$ cat src/rtl/regfile_write_sequencer_pkg.sv
// regfile_write_sequencer_pkg: shared op classes, default addresses and FSM state codes
package regfile_write_sequencer_pkg;
  typedef enum logic [3:0] {
    OP_NOP, OP_CLRF, OP_CLRW, OP_MOVWF, OP_BXF, OP_FSZ, OP_MOVF, OP_ALUXLW, OP_ELSE
  } op_class_e;
  localparam int INDF_DEF   = 0;
  localparam int STATUS_DEF = 3;
  localparam int FSR_DEF    = 4;
  localparam logic [1:0] ST_IDLE    = 2'd0;
  localparam logic [1:0] ST_RESOLVE = 2'd1;
  localparam logic [1:0] ST_COMMIT  = 2'd2;
endpackage

$ cat src/rtl/regfile_write_decode.sv
// regfile_write_decode: class/target/data decode with STATUS flag merge for one captured instruction
module regfile_write_decode
  import regfile_write_sequencer_pkg::*;
#(
  parameter int DATA_WIDTH  = 8,
  parameter int ADDR_WIDTH  = 5,
  parameter int FLAG_WIDTH  = 3,
  parameter int Z_BIT       = 2,
  parameter int INDF_ADDR   = INDF_DEF,
  parameter int STATUS_ADDR = STATUS_DEF,
  parameter int FSR_ADDR    = FSR_DEF
) (
  input  op_class_e               cls,
  input  logic                    ir_d,
  input  logic [ADDR_WIDTH-1:0]   ir_addr,
  input  logic [DATA_WIDTH-1:0]   alu_result,
  input  logic [FLAG_WIDTH-1:0]   alu_flags,
  input  logic [DATA_WIDTH-1:0]   w_in,
  input  logic [DATA_WIDTH-1:0]   status_in,
  input  logic [DATA_WIDTH-1:0]   fsr_in,
  output logic                    file_we,
  output logic [ADDR_WIDTH-1:0]   target,
  output logic [DATA_WIDTH-1:0]   file_data,
  output logic                    gpr_we,
  output logic                    fsr_we,
  output logic                    status_we,
  output logic [DATA_WIDTH-1:0]   status_wdata,
  output logic                    w_we,
  output logic [DATA_WIDTH-1:0]   w_wdata
);
  localparam logic [DATA_WIDTH-1:0] ZMASK = DATA_WIDTH'(1) << Z_BIT;
  logic dual, z_cls, f_cls, to_status;
  logic [DATA_WIDTH-1:0] raw, base, flag_data;
  always_comb begin
    dual = cls inside {OP_FSZ, OP_MOVF, OP_ELSE};
    z_cls = cls inside {OP_CLRF, OP_CLRW};
    f_cls = cls inside {OP_MOVF, OP_ALUXLW, OP_ELSE};
    target = (ir_addr == ADDR_WIDTH'(INDF_ADDR)) ? fsr_in[ADDR_WIDTH-1:0] : ir_addr;
    file_we = ((cls inside {OP_CLRF, OP_MOVWF, OP_BXF}) || (dual && ir_d)) && target != ADDR_WIDTH'(INDF_ADDR);
    raw = (cls == OP_CLRF) ? '0 : (cls == OP_MOVWF) ? w_in : alu_result;
    to_status = file_we && target == ADDR_WIDTH'(STATUS_ADDR);
    // A file write to STATUS becomes the base that the flag update merges into
    base = to_status ? raw : status_in;
    flag_data = z_cls ? (base | ZMASK) : f_cls ? {base[DATA_WIDTH-1:FLAG_WIDTH], alu_flags} : base;
    file_data = to_status ? flag_data : raw;
    status_we = to_status || z_cls || f_cls;
    status_wdata = flag_data;
    fsr_we = file_we && target == ADDR_WIDTH'(FSR_ADDR);
    gpr_we = file_we && !to_status && !fsr_we;
    w_we = (cls inside {OP_CLRW, OP_ALUXLW}) || (dual && !ir_d);
    w_wdata = (cls == OP_CLRW) ? '0 : alu_result;
  end
endmodule

$ cat src/rtl/regfile_write_sequencer.sv
// regfile_write_sequencer: captures an issued instruction, resolves it, then emits one cycle of write strobes
module regfile_write_sequencer
  import regfile_write_sequencer_pkg::*;
#(
  parameter int DATA_WIDTH  = 8,
  parameter int ADDR_WIDTH  = 5,
  parameter int FLAG_WIDTH  = 3,
  parameter int Z_BIT       = 2,
  parameter int INDF_ADDR   = INDF_DEF,
  parameter int STATUS_ADDR = STATUS_DEF,
  parameter int FSR_ADDR    = FSR_DEF
) (
  input  logic                  clk,
  input  logic                  rst_n,
  input  logic                  issue_valid,
  output logic                  issue_ready,
  input  op_class_e             op_class,
  input  logic                  ir_d,
  input  logic [ADDR_WIDTH-1:0] ir_addr,
  input  logic [DATA_WIDTH-1:0] alu_result,
  input  logic [FLAG_WIDTH-1:0] alu_flags,
  input  logic [DATA_WIDTH-1:0] w_in,
  input  logic [DATA_WIDTH-1:0] status_in,
  input  logic [DATA_WIDTH-1:0] fsr_in,
  output logic                  gpr_we,
  output logic [ADDR_WIDTH-1:0] gpr_waddr,
  output logic [DATA_WIDTH-1:0] gpr_wdata,
  output logic                  status_we,
  output logic [DATA_WIDTH-1:0] status_wdata,
  output logic                  fsr_we,
  output logic [DATA_WIDTH-1:0] fsr_wdata,
  output logic                  w_we,
  output logic [DATA_WIDTH-1:0] w_wdata,
  output logic                  fwd_valid,
  output logic [ADDR_WIDTH-1:0] fwd_addr,
  output logic [DATA_WIDTH-1:0] fwd_data
);
  logic [1:0] state_q, state_d;
  logic ready_q, ready_d, take, load;
  op_class_e cls_q, cls_d;
  logic d_q, d_d;
  logic [ADDR_WIDTH-1:0] addr_q, addr_d;
  logic [FLAG_WIDTH-1:0] flags_q, flags_d;
  logic [DATA_WIDTH-1:0] alu_q, alu_d, w_q, w_d, st_q, st_d, fsr_q, fsr_d;
  logic dec_file_we, dec_gpr_we, dec_fsr_we, dec_status_we, dec_w_we;
  logic [ADDR_WIDTH-1:0] dec_target;
  logic [DATA_WIDTH-1:0] dec_file_data, dec_status_wdata, dec_w_wdata;
  logic gpr_we_q, gpr_we_d, status_we_q, status_we_d, fsr_we_q, fsr_we_d, w_we_q, w_we_d;
  logic [ADDR_WIDTH-1:0] gpr_waddr_q, gpr_waddr_d;
  logic [DATA_WIDTH-1:0] gpr_wdata_q, gpr_wdata_d, status_wdata_q, status_wdata_d;
  logic [DATA_WIDTH-1:0] fsr_wdata_q, fsr_wdata_d, w_wdata_q, w_wdata_d;

  regfile_write_decode #(
    .DATA_WIDTH(DATA_WIDTH), .ADDR_WIDTH(ADDR_WIDTH), .FLAG_WIDTH(FLAG_WIDTH), .Z_BIT(Z_BIT),
    .INDF_ADDR(INDF_ADDR), .STATUS_ADDR(STATUS_ADDR), .FSR_ADDR(FSR_ADDR)
  ) u_decode (
    .cls(cls_q), .ir_d(d_q), .ir_addr(addr_q), .alu_result(alu_q), .alu_flags(flags_q),
    .w_in(w_q), .status_in(st_q), .fsr_in(fsr_q),
    .file_we(dec_file_we), .target(dec_target), .file_data(dec_file_data),
    .gpr_we(dec_gpr_we), .fsr_we(dec_fsr_we), .status_we(dec_status_we),
    .status_wdata(dec_status_wdata), .w_we(dec_w_we), .w_wdata(dec_w_wdata)
  );

  always_comb begin
    take = issue_valid && ready_q;
    state_d = take ? ST_RESOLVE : (state_q == ST_RESOLVE) ? ST_COMMIT : ST_IDLE;
    ready_d = state_d != ST_RESOLVE;
    cls_d = take ? op_class : cls_q;
    d_d = take ? ir_d : d_q;
    addr_d = take ? ir_addr : addr_q;
    flags_d = take ? alu_flags : flags_q;
    alu_d = take ? alu_result : alu_q;
    w_d = take ? w_in : w_q;
    st_d = take ? status_in : st_q;
    fsr_d = take ? fsr_in : fsr_q;
    // Output registers load only on the RESOLVE->COMMIT edge, so strobes last exactly one cycle
    load = state_q == ST_RESOLVE;
    gpr_we_d = load && dec_gpr_we;
    gpr_waddr_d = gpr_we_d ? dec_target : '0;
    gpr_wdata_d = gpr_we_d ? dec_file_data : '0;
    status_we_d = load && dec_status_we;
    status_wdata_d = status_we_d ? dec_status_wdata : '0;
    fsr_we_d = load && dec_fsr_we;
    fsr_wdata_d = fsr_we_d ? dec_file_data : '0;
    w_we_d = load && dec_w_we;
    w_wdata_d = w_we_d ? dec_w_wdata : '0;
  end

  always_ff @(posedge clk) begin
    if (!rst_n) begin
      state_q <= ST_IDLE;
      ready_q <= 1'b0;
      cls_q <= OP_NOP;
      d_q <= 1'b0;
      addr_q <= '0;
      flags_q <= '0;
      alu_q <= '0;
      w_q <= '0;
      st_q <= '0;
      fsr_q <= '0;
      gpr_we_q <= 1'b0;
      gpr_waddr_q <= '0;
      gpr_wdata_q <= '0;
      status_we_q <= 1'b0;
      status_wdata_q <= '0;
      fsr_we_q <= 1'b0;
      fsr_wdata_q <= '0;
      w_we_q <= 1'b0;
      w_wdata_q <= '0;
    end else begin
      state_q <= state_d;
      ready_q <= ready_d;
      cls_q <= cls_d;
      d_q <= d_d;
      addr_q <= addr_d;
      flags_q <= flags_d;
      alu_q <= alu_d;
      w_q <= w_d;
      st_q <= st_d;
      fsr_q <= fsr_d;
      gpr_we_q <= gpr_we_d;
      gpr_waddr_q <= gpr_waddr_d;
      gpr_wdata_q <= gpr_wdata_d;
      status_we_q <= status_we_d;
      status_wdata_q <= status_wdata_d;
      fsr_we_q <= fsr_we_d;
      fsr_wdata_q <= fsr_wdata_d;
      w_we_q <= w_we_d;
      w_wdata_q <= w_wdata_d;
    end
  end

  assign issue_ready = ready_q;
  assign gpr_we = gpr_we_q;
  assign gpr_waddr = gpr_waddr_q;
  assign gpr_wdata = gpr_wdata_q;
  assign status_we = status_we_q;
  assign status_wdata = status_wdata_q;
  assign fsr_we = fsr_we_q;
  assign fsr_wdata = fsr_wdata_q;
  assign w_we = w_we_q;
  assign w_wdata = w_wdata_q;
  // Captured operands stay stable through RESOLVE and COMMIT, so forwarding decodes them directly
  assign fwd_valid = (state_q != ST_IDLE) && dec_file_we;
  assign fwd_addr = fwd_valid ? dec_target : '0;
  assign fwd_data = fwd_valid ? dec_file_data : '0;
endmodule

$ cat config.mk
export PLATFORM = asap7
export DESIGN_NAME = regfile_write_sequencer
export DESIGN_NICKNAME = d
export VERILOG_FILES = /design/src/rtl/regfile_write_sequencer_pkg.sv /design/src/rtl/regfile_write_decode.sv /design/src/rtl/regfile_write_sequencer.sv
export SDC_FILE = /design/constraint.sdc
export NUM_CORES = 1
export LEC_CHECK = 0
export ABC_AREA = 1
export BUFFER_PORTS_ARGS = -buffer_cell BUFx4_ASAP7_75t_R
export CAP_MARGIN = 20
export CORE_ASPECT_RATIO = 1.75
export CORE_MARGIN = 1.2
export CORE_UTILIZATION = 40
export CORNER = BC
export CTS_BUF_LIST = BUFx8_ASAP7_75t_R BUFx16f_ASAP7_75t_R
export DETAILED_ROUTE_END_ITERATION = 6
export HOLD_SLACK_MARGIN = 5.0
export PLACE_DENSITY = 0.71
export SYNTH_ARGS = -nofsm -noshare
export SYNTH_HDL_FRONTEND = slang
export SYNTH_SLANG_ARGS = --single-unit
$ cat constraint.sdc
# times in ps, capacitances in fF
create_clock -name clk -period 240 [get_ports clk]
set_input_delay 36 -clock clk [delete_from_list [all_inputs] [get_ports clk]]
set_output_delay 36 -clock clk [all_outputs]
set_load 2 [all_outputs]
==> results of run 1 <==
## state kept, by name, summed over array words and instances, names as in the netlist, 8 cells and up
register,flops
alu_q,8
fsr_wdata,8
gpr_wdata,8
st_q,8
status_wdata,8
w_q,8
w_wdata,8
## worst max-delay path, delay by kind of cell, from the launching register on
family          cells  cell delay [ps]
simple gates        4               42
buf+inv             4               53
compound gates      4               64
flops               1               48
## where the power goes
group / switching [µW] / total, µW / internal [µW]
clock network: 184 / 433 / 249
logic: 62.0 / 130 / 68.3
registers: 6.88 / 567 / 560
## layer usage
metal  part of all wire [%]  track usage, %  wire length (µm)  vias to the layer above
M2                       34            11.1               330                     1757
M7                        0               0                 0                        -
M4                      4.7            1.76                46                       67
M1                        -               -                 -                     1482
M6                        0               0                 0                        0
M3                       55            15.2               537                      149
M5                      7.1            3.77                70                        0
## cells in the mapped netlist (all sizes together), types with 2 or more instances
cell type  count  area, µm²
INV          101       4.51
DFFHQN        86       25.1
AO22          50       6.56
NOR2          32       2.86
AND2          21       1.84
NAND2         19       1.78
AND3          17       1.49
AOI21         13       1.52
BUF           12      0.962
OAI21          9       1.05
AO21           8      0.700
OA21           6      0.612
AO31           2      0.467
NAND3          2      0.452
NOR3           2      0.321
## cell families after synthesis
logic type      synth area share [%]
simple gates                    17.7
compound gates                  21.6
buf+inv                         10.9
flops                           49.8
## timing repair
| item | 4_1_cts | 5_1_grt |
|---|---|---|
| resized for setup | 14 | 0 |
| pin swaps | 11 | 3 |
| setup buffers | 1 | 1 |
| hold endpoints to repair | 0 | 0 |
| setup endpoints to repair | 14 | 14 |
## worst max-delay path by stage
stage | to | slack [ps] | depth (start not counted)
global route | fwd_data[2] | -55 | 14
global placement | fwd_data[1] | -0.8 | 12
detailed placement | fwd_data[2] | -4 | 14
CTS | fwd_addr[3] | -48 | 12
floorplan | fwd_data[0] | -0.1 | 10
finish | fwd_data[2] | -48 | 12
## area by class of cell
cell class                      count  share of cell area (%)
Multi-Input combinational cell    183                    28.8
Tap cell                          108                    4.52
Inverter                          101                    6.46
Clock buffer                       11                    3.18
Timing Repair Buffer              143                    20.8
Clock inverter                      3                   0.251
Sequential cell                    86                    36.0
## stage by stage
stage	power, µW	cells	setup slack [ps]	area, µm²
after global placement	712	619	-0.760	66.7
after global routing	1150	635	-55.4	69.7
final	1130	635	-47.7	69.7
after floorplan	661	382	-0.149	50.5
after detailed placement	713	619	-3.94	66.7
after CTS	1130	634	-48.4	69.6
==> metrics.md, run 1 <==
| Metric | Value |
|---|---|
| FF-to-FF path depth | `12` |
| Critical Path End Type | `primary output` |
| Post-layout util | `around 57%` |
| Minimum clock period | `288 ps` |
| Fraction of registers with async set/reset | `0%` |
| Worst slew margin | `68.8%` |
| PnR worst setup slack | `-47.7 ps` |
| Worst-margin pin slew | `99.7 ps` |
| Sequential share of the synthesized area | `49.8%` |
| Yosys reg bits | `86` |
| Final Max Slew Viols | `0` |
| Initial cell density of the core | `41.0%` |
| Main synth FF type | `DFFHQNx1` |
| Worst-Skew Late Latency | `41 ps` |
| Leakage power | `0.0458 µW` |
| Die area | `188 µm²` |
| Status | `finished, violations left` |
| Post-DP HPWL | `about 830 µm` |
| Max IR drop VDD | `0.00465 V` |
| Cells along the critical path | `INVx2 > NAND2x2 > NAND2x1 > NOR2x1 > OAI21x1 > NAND2x2 > INVx2 > AO21x1 > AO21x2 > BUFx6f > AOI21x1 > BUFx4f` |
| Proportion of layout cells with a drive suffix above 1 | `38.0%` |
| Wirelength, routed | `985 µm` |
| Setup CP Type | `flop to primary output` |
| Setup TNS | `-633 ps` |
| Cts bufs inserted | `9` |
| Register area | `25.1 µm²` |
| Final Skew | `2.58 ps` |
| Fin Hold WS | `11.9 ps` |
| IO Pins | `104` |
| Die Span X | `10.9 µm` |
| R2R Setup Slk | `9 ps` |
| Synth Warn # | `1` |
| Slowest Stage Delay on Critical Path | `48 ps` |
| GRT Residual Overflow | `0` |
| Fin. Hold Viols | `0` |
| GRT Resource Usage Total | `6.61%` |
| Site row count | `54` |
| Clock tree buffer depth | `2` |
| DRC viols | `0` |
| Root buf cell | `BUFx8` |
| Clk pin slew, worst setup/hold paths | `14 ps` |
| # H-tree levels | `3` |
| ANT nets after route | `0` |
| Fin nets | `572` |
| HP Start | `w_in[1]` |
| Worst reg2reg endpoint | `gpr_wdata[2]` |
| Failing checks | `setup timing` |
| Diodes inserted | `0` |
| Crit Path Max Fanout | `6` |
| Crit share post-route | `120%` |
| Placeable Area | `123 µm²` |
| Vias in the first global route | `3434` |
| GP Congestion | `0.563` |
| Largest net degree at the start of global routing | `45` |
| Syn_area_per_cell | `approximately 0.13 µm²` |
| Most common cell after layout, fill and taps aside | `INVx1` |
| Number of clock sinks | `86` |
| TritonRoute pass-1 iters | `2` |
| Iter 0 DRT Violations | `63` |
| Setup violators final | `14` |
| Critical Path Slowest Stage Cell | `DFFHQNx1` |
| Fillers | `676` |
| Critical Path Source | `cls_q[0]` |
| Max Cap Violations | `0` |
| Via count | `3455` |
| Fmax | `3.48 GHz` |
| Yosys cell types | `24` |
| First-pass GRT wire length | `1580 µm` |
| Most frequent cells in the layout | `97 x INVx1, 94 x BUFx4, 85 x DFFHQNx1` |
| Multi-input logic area | `20.1 µm²` |
| WP data required | `between 200 and 250 ps` |
| CTS tree | `done` |
| Critical path launch point type | `flop` |
| PD cells | `16200 nW/µm²` |
| Post-Syn Nets | `430` |
| Post-DR vias/cell | `around 5.4` |
| Area added between synthesis and finish | `38.3%` |
| Die height | `roughly 17 µm` |
| Cell area after synthesis | `50.4 µm²` |
| Unrepaired setup endpoints after global routing | `yes` |
| PortBufs | `100` |
| Hold Path Sink | `w_q[1]` |
| Cells after synthesis | `382` |
| HP Class | `primary input to flop` |
| Hold_buf cts | `0` |
| Min-Delay Path Depth | `2` |
| DR WL/cell | `1.55 µm` |
| Reg2reg start | `cls_q[0]` |
| Critical Path AT | `roughly 250 ps` |
No activity file was read; power rests on OpenSTA's default activity.
==> inputs of run 2 (changes only) <==
--- a/config.mk
+++ b/config.mk
@@ -5,7 +5,6 @@
 export SDC_FILE = /design/constraint.sdc
 export NUM_CORES = 1
 export LEC_CHECK = 0
-export ABC_AREA = 1
 export BUFFER_PORTS_ARGS = -buffer_cell BUFx4_ASAP7_75t_R
 export CAP_MARGIN = 20
 export CORE_ASPECT_RATIO = 1.75
@@ -16,6 +15,7 @@
 export DETAILED_ROUTE_END_ITERATION = 6
 export HOLD_SLACK_MARGIN = 5.0
 export PLACE_DENSITY = 0.71
+export RECOVER_POWER = 100
 export SYNTH_ARGS = -nofsm -noshare
 export SYNTH_HDL_FRONTEND = slang
 export SYNTH_SLANG_ARGS = --single-unit
==> metrics.md, run 2 <==
| Metric | Value |
|---|---|
| Status | `finished, violations left (unchanged)` |
| Failing checks | `setup timing (unchanged)` |
| Cell Int Power | `896 µW (was 876 µW)` |
| ANT nets after route | `0 (unchanged)` |
| PnR worst setup slack | `-47.3 ps (was -47.7 ps)` |
| Setup violators final | `25 (was 14)` |
| M2 wire length | `352 µm (was 330 µm)` |
| # H-tree levels | `3 (unchanged)` |
| Min-Delay Path Depth | `2 (unchanged)` |
| Wirelength, routed | `1050 µm (was 985 µm)` |
| Largest net degree at the start of global routing | `45 (unchanged)` |
| Yosys reg bits | `86 (unchanged)` |
| Fraction of registers with async set/reset | `0% (unchanged)` |
| Main synth FF type | `DFFHQNx1 (unchanged)` |
| Final Skew | `2.69 ps (was 2.58 ps)` |
| Cts bufs inserted | `9 (unchanged)` |
| Critical Path AT | `251 ps (was 252 ps)` |
| Area share of the largest cell type after synthesis | `49.4% (was 49.8%)` |
| Fin nets | `562 (was 572)` |
| Initial cell density of the core | `41.3% (was 41.0%)` |
| Via count | `3499 (was 3455)` |
| Minimum clock period | `287 ps (was 288 ps)` |
| Post-Syn Nets | `425 (was 430)` |
| Clk pin slew, worst setup/hold paths | `15 ps (was 14 ps)` |
| Leakage power | `0.0476 µW (was 0.0458 µW)` |
| Synth Warn # | `1 (unchanged)` |
| Max IR drop VDD | `0.00590 V (was 0.00465 V)` |
| Area added between synthesis and finish | `39.2% (was 38.3%)` |
| Clock power share | `40.3% (was 38.3%)` |
| FF-to-FF path depth | `9 (was 12)` |
| First-pass GRT wire length | `1730 µm (was 1580 µm)` |
| Seq pwr share | `48.1% (was 50.1%)` |
| Placeable Area | `123 µm² (unchanged)` |
| Worst-Skew Late Latency | `41 ps (about the same)` |
| CTS tree | `done (unchanged)` |
| Sequential share of the synthesized area | `49.4% (was 49.8%)` |
| Site row count | `54 (unchanged)` |
| PD cells | `16800 nW/µm² (was 16200 nW/µm²)` |
| Most instantiated cells after synthesis | `86 x DFFHQNx1, 85 x INVx1, 43 x AO22x1 (was 96 x INVx1, 86 x DFFHQNx1, 50 x AO22x1)` |
| Clock tree buffer depth | `2 (unchanged)` |
| Setup TNS | `-590 ps (was -633 ps)` |
| TritonRoute pass-1 iters | `4 (was 2)` |
| Final Max Slew Viols | `0 (unchanged)` |
| Number of clock sinks | `86 (unchanged)` |
| Multi-input logic area | `20.6 µm² (was 20.1 µm²)` |
| Unrepaired setup endpoints after global routing | `yes (unchanged)` |
| Combinational share of power | `11.5% (about the same)` |
| GRT Residual Overflow | `0 (unchanged)` |
| Vias in the first global route | `3604 (was 3434)` |
| M3 WL | `555 µm (was 537 µm)` |
| Setup CP Type | `flop to primary output (unchanged)` |
| Ranking of synthesized cells by area | `DFFHQNx1 49%, AO22x1 11%, INVx1 7.3%, AND2x2 5.7%, OAI21x1 2.8% (was DFFHQNx1 50%, AO22x1 13%, INVx1 8.3%, NOR2x1 5.4%, AND2x2 3.6%)` |
| DRC viols | `0 (unchanged)` |
| Most numerous cell in the Yosys netlist | `DFFHQNx1 (was INVx1)` |
| Diodes inserted | `0 (unchanged)` |
| Root buf cell | `BUFx8 (unchanged)` |
| Cells after synthesis | `377 (was 382)` |
| Area leader, netlist | `DFFHQNx1 (unchanged)` |
| IO Pins | `104 (unchanged)` |
| Fin. Hold Viols | `0 (unchanged)` |
| Cell area after synthesis | `50.8 µm² (was 50.4 µm²)` |
| WP data required | `204 ps (about the same)` |
| PortBufs | `100 (unchanged)` |
| Register area | `25.1 µm² (about the same)` |
| Post-DR vias/cell | `5.58 (was 5.44)` |
| Post-DP HPWL | `837 µm (was 829 µm)` |
| Crit Path Max Fanout | `7 (was 6)` |
| Worst-margin pin slew | `98.0 ps (was 99.7 ps)` |
| Yosys cell types | `34 (was 24)` |
| Syn_area_per_cell | `0.135 µm² (was 0.132 µm²)` |
| R2R Setup Slk | `-3 ps (was 9 ps)` |
| Die Span X | `10.9 µm (about the same)` |
| Fmax | `3.48 GHz (about the same)` |
| Fillers | `661 (was 676)` |
| DR WL/cell | `1.68 µm (was 1.55 µm)` |
| Most frequent cells in the layout | `86 x DFFHQNx1, 86 x BUFx4, 85 x INVx1 (was 97 x INVx1, 94 x BUFx4, 85 x DFFHQNx1)` |
| Hold_buf cts | `0 (unchanged)` |
| Net Sw Frac | `24.4% (was 22.4%)` |
| Sw power | `289 µW (was 253 µW)` |
| Design Power | `1180 µW (was 1130 µW)` |
| Proportion of layout cells with a drive suffix above 1 | `42.2% (was 38.0%)` |
| Critical path launch point type | `flop (unchanged)` |
| Die height | `17.3 µm (was 17.2 µm)` |
| Iter 0 DRT Violations | `51 (was 63)` |
| Max Cap Violations | `0 (unchanged)` |
| Wire length on M4 | `57 µm (was 46 µm)` |
| Crit share post-route | `120% (about the same)` |
| Worst slew margin | `69.4% (was 68.8%)` |
| Critical Path End Type | `primary output (unchanged)` |
| GRT Resource Usage Total | `7.15% (was 6.61%)` |
| GP Congestion | `0.558 (was 0.563)` |
| Die area | `189 µm² (was 188 µm²)` |
| HP Class | `primary input to flop (unchanged)` |
[run 2: cell count changes after synthesis, sizes merged, moves of 9 or more]
| cell | previous run | this run |
|---|---|---|
| AOI21 | 13 | 4 |
| NOR2 | 32 | 11 |
| OR3 | 0 | 11 |
| AND2 | 21 | 34 |
| INV | 101 | 89 |
[run 2: cells by family (layout without fill, tap and decap cells)]
family / after synthesis / in the layout / share of synthesized area [%]
and+or+nand+nor: 99 / 99 / 18.5
AOI/OAI and AO/OA: 86 / 88 / 20.9
DFF: 86 / 86 / 49.4
buffers and inverters: 106 / 246 / 11.2
[run 2: area by class of cell]
| cell class | instances | area share (%) |
|---|---|---|
| flip-flops and latches | 86 | 35.5 |
| clock buffers | 11 | 3.13 |
| repair buffers | 141 | 20.9 |
| multi-input cells | 187 | 29.1 |
| clock inverters | 5 | 1.30 |
| inverters | 89 | 5.65 |
| well taps | 108 | 4.45 |
[run 2: layer usage]
metal | vias to the layer above | share of wire [%] | global-route usage [%]
M6 | 0 | 0 | 0
M3 | 172 | 53 | 15.7
M2 | 1745 | 33 | 12.9
M4 | 84 | 5.4 | 1.86
M5 | 0 | 8.2 | 4.29
M1 | 1498 | - | -
M7 | - | 0 | 0
[run 2: through the flow]
step	instances	setup slack [ps]	utilization (%)	hold WS [ps]	area (µm²)
2_1_floorplan	377	2.78	-	37.6	50.8
3_3_place_gp	606	-10.2	53.7	38.9	66.0
3_5_place_dp	606	-13.9	53.7	40.2	66.0
4_1_cts	626	-48.8	57.4	11.6	70.5
5_1_grt	627	-56.5	57.6	10.8	70.7
6_report	627	-47.3	57.6	12.7	70.7
[run 2: power groups by stage]
| stage | Sequential (µW) | Clock (µW) | Combinational [µW] |
|---|---|---|---|
| 4_1_cts | 570 | 482 | 136 |
| 3_3_place_gp | 588 | 0 | 127 |
| 2_1_floorplan | 587 | 0 | 79.9 |
| 5_1_grt | 571 | 498 | 143 |
| 6_report | 570 | 478 | 136 |
| 3_5_place_dp | 588 | 0 | 129 |
[run 2: repair_timing]
item,CTS,global route
pin swaps,16,6
cloned,2,0
setup endpoints to repair,21,27
resized for setup,32,6
setup buffers,2,1
hold endpoints to repair,0,0
[run 2: worst paths after layout]
check,endpoint,start
min reg2reg,state_q[1],state_q[1]
max,fwd_data[2],cls_q[0]
min,alu_q[3],alu_result[3]
max reg2reg,gpr_wdata[7],cls_q[0]
[run 2: critical path, cell delays in order, from the launching register on]
cell      delay (ps)
DFFHQNx1          45
BUFx3             20
NAND2x2            8
OR3x2             15
INVx2              5
AO221x2           32
BUFx6f            16
AO32x1            21
NAND2x1           10
AND3x1            21
BUFx4f            14
==> inputs of run 3 (changes only) <==
--- a/config.mk
+++ b/config.mk
@@ -5,6 +5,7 @@
 export SDC_FILE = /design/constraint.sdc
 export NUM_CORES = 1
 export LEC_CHECK = 0
+export ABC_AREA = 1
 export BUFFER_PORTS_ARGS = -buffer_cell BUFx4_ASAP7_75t_R
 export CAP_MARGIN = 20
 export CORE_ASPECT_RATIO = 1.75
==> metrics.md, run 3 (synthesis gave the netlist of run 1 again) <==
| Metric | Value |
|---|---|
| Reg2reg start | `cls_q[0] (unchanged)` |
| Max Cap Violations | `0 (unchanged)` |
| # H-tree levels | `3 (unchanged)` |
| Finished Cell Area | `69.5 µm² (was 70.7 µm²)` |
| Final Non-Filler Cells | `635 (was 627)` |
| Wirelength, routed | `984 µm (was 1050 µm)` |
| Minimum clock period | `287 ps (about the same)` |
| ANT nets after route | `0 (unchanged)` |
| HP Start | `status_in[6] (was alu_result[3])` |
| Clock tree buffer depth | `2 (unchanged)` |
| Post-DP HPWL | `829 µm (was 837 µm)` |
| Root buf cell | `BUFx8 (unchanged)` |
| R2R Setup Slk | `8 ps (was -3 ps)` |
| Final Skew | `2.42 ps (was 2.69 ps)` |
| TritonRoute pass-1 iters | `2 (was 4)` |
| GRT Residual Overflow | `0 (unchanged)` |
| Crit Path Max Fanout | `6 (was 7)` |
| Area added between synthesis and finish | `38.0% (was 39.2%)` |
| Placeable Area | `123 µm² (unchanged)` |
| Min-Delay Path Depth | `2 (unchanged)` |
| Unrepaired setup endpoints after global routing | `yes (unchanged)` |
| Via count | `3454 (was 3499)` |
| Hold_buf cts | `0 (unchanged)` |
| Largest net degree at the start of global routing | `45 (unchanged)` |
| DRC viols | `0 (unchanged)` |
| Hold Path Sink | `st_q[6] (was alu_q[3])` |
| Cts bufs inserted | `9 (unchanged)` |
| GRT Resource Usage Total | `6.61% (was 7.15%)` |
| Proportion of layout cells with a drive suffix above 1 | `37.6% (was 42.2%)` |
| Final Max Slew Viols | `0 (unchanged)` |
| First-pass GRT wire length | `1580 µm (was 1730 µm)` |
| Number of clock sinks | `86 (unchanged)` |
| Diodes inserted | `0 (unchanged)` |
| Max IR drop VDD | `0.00465 V (was 0.00590 V)` |
| Worst reg2reg endpoint | `gpr_wdata[2] (was gpr_wdata[7])` |
| GP Congestion | `0.563 (was 0.558)` |
| Vias in the first global route | `3434 (was 3604)` |
| Critical path launch point type | `flop (unchanged)` |
| Setup violators final | `14 (was 25)` |
| Iter 0 DRT Violations | `59 (was 51)` |
| Setup CP Type | `flop to primary output (unchanged)` |
| Site row count | `54 (unchanged)` |
| Fin. Hold Viols | `0 (unchanged)` |
| Worst slew margin | `68.8% (was 69.4%)` |
| Critical Path AT | `251 ps (about the same)` |
| Initial cell density of the core | `41.0% (was 41.3%)` |
| IO Pins | `104 (unchanged)` |
| CTS tree | `done (unchanged)` |
| PnR worst setup slack | `-47.1 ps (was -47.3 ps)` |
| Fin nets | `572 (was 562)` |
| Critical Path End Type | `primary output (unchanged)` |
| Worst-Skew Late Latency | `41 ps (about the same)` |
| Failing checks | `setup timing (unchanged)` |
| WP data required | `204 ps (about the same)` |
| PortBufs | `100 (unchanged)` |
| FF-to-FF path depth | `12 (was 9)` |
| Most frequent cells in the layout | `98 x INVx1, 94 x BUFx4, 85 x DFFHQNx1 (was 86 x DFFHQNx1, 86 x BUFx4, 85 x INVx1)` |
| Fmax | `3.48 GHz (about the same)` |
| Worst-margin pin slew | `100 ps (was 98.0 ps)` |
| Status | `finished, violations left (unchanged)` |
| Dpl cells | `619 (was 606)` |
| Crit share post-route | `120% (about the same)` |
| Die area | `188 µm² (was 189 µm²)` |
| Clk pin slew, worst setup/hold paths | `14 ps (was 15 ps)` |
| Die height | `17.2 µm (was 17.3 µm)` |
| Post-DR vias/cell | `5.44 (was 5.58)` |
| HP Class | `primary input to flop (unchanged)` |
| DR WL/cell | `1.55 µm (was 1.68 µm)` |
| Most common cell after layout, fill and taps aside | `INVx1` |
| Placed cell area | `66.7 µm² (was 66.0 µm²)` |
| PD cells | `16200 nW/µm² (was 16800 nW/µm²)` |
| Leakage power | `0.0454 µW (was 0.0476 µW)` |
| Die Span X | `10.9 µm (about the same)` |
==> run 3: cell types whose count changed in the layout (fill, tap and decap cells not counted), moves of 6 or more <==
cell,change
AND2x2,-9
AND4x1,-7
AO22x1,+7
AOI21x1,+8
BUFx2,+6
BUFx4,+8
BUFx6f,-12
INVx1,+13
NOR2x1,+17
OA211x2,-7
OR3x1,-10
==> run 3: timing repair <==
action                     4_1_cts  5_1_grt
resized for setup               14        0
pin swaps                       11        3
setup endpoints to repair       14       14
setup buffers                    1        1
==> run 3: critical path: stages, from the launching register on <==
cell      delay [ps]
DFFHQNx1          48
INVx2             14
NAND2x2           11
NAND2x1            8
NOR2x1            11
OAI21x1           11
NAND2x2           12
INVx2              8
AO21x1            18
AO21x2            23
BUFx6f            18
AOI21x1           12
BUFx4f            15
==> run 3: layer usage <==
metal	global-route usage, %	wire length [µm]
M2	11.1	328
M5	3.77	70
M6	0	0
M7	0	0
M3	15.2	536
M4	1.76	47
==> run 3: stage by stage <==
| step | util, % | setup TNS [ps] | setup WS [ps] | hold slack, ps | power [µW] |
|---|---|---|---|---|---|
| 2_1_floorplan | - | -0.149 | -0.149 | 38.6 | 661 |
| 3_3_place_gp | 54.3 | -4.76 | -0.760 | 43.2 | 712 |
| 3_5_place_dp | 54.3 | -38.3 | -3.94 | 43.6 | 713 |
| 4_1_cts | 56.7 | -641 | -48.4 | 11.6 | 1130 |
| 5_1_grt | 56.6 | -732 | -55.4 | 10.0 | 1150 |
| 6_report | 56.6 | -625 | -47.1 | 12.0 | 1130 |
==> run 3: worst max-delay path by stage <==
stage / start / endpoint / slack (ps) / cells after the start
finish: cls_q[0] / fwd_data[2] / -47 / 12
detailed placement: cls_q[0] / fwd_data[2] / -4 / 14
CTS: cls_q[0] / fwd_addr[3] / -48 / 12
global placement: cls_q[0] / fwd_data[1] / -0.8 / 12
global route: cls_q[0] / fwd_data[2] / -55 / 14
floorplan: addr_q[1] / fwd_data[0] / -0.1 / 10
==> run 3: power breakdown <==
group,internal [µW],leakage (µW),switching (µW),total (µW)
sequential,560,0.0142,6.88,567
combinational,67.4,0.0291,61.5,129
clock,249,0.00212,185,433
==> run 3: layout make-up <==
type	count	area, µm²
sequential	86	25.1
inverter	101	4.49
multi-input combinational	183	20.0
fill	673	53.3
tap	108	3.15
clock buffer	11	2.22
timing repair buffer	143	14.4
clock inverter	3	0.175
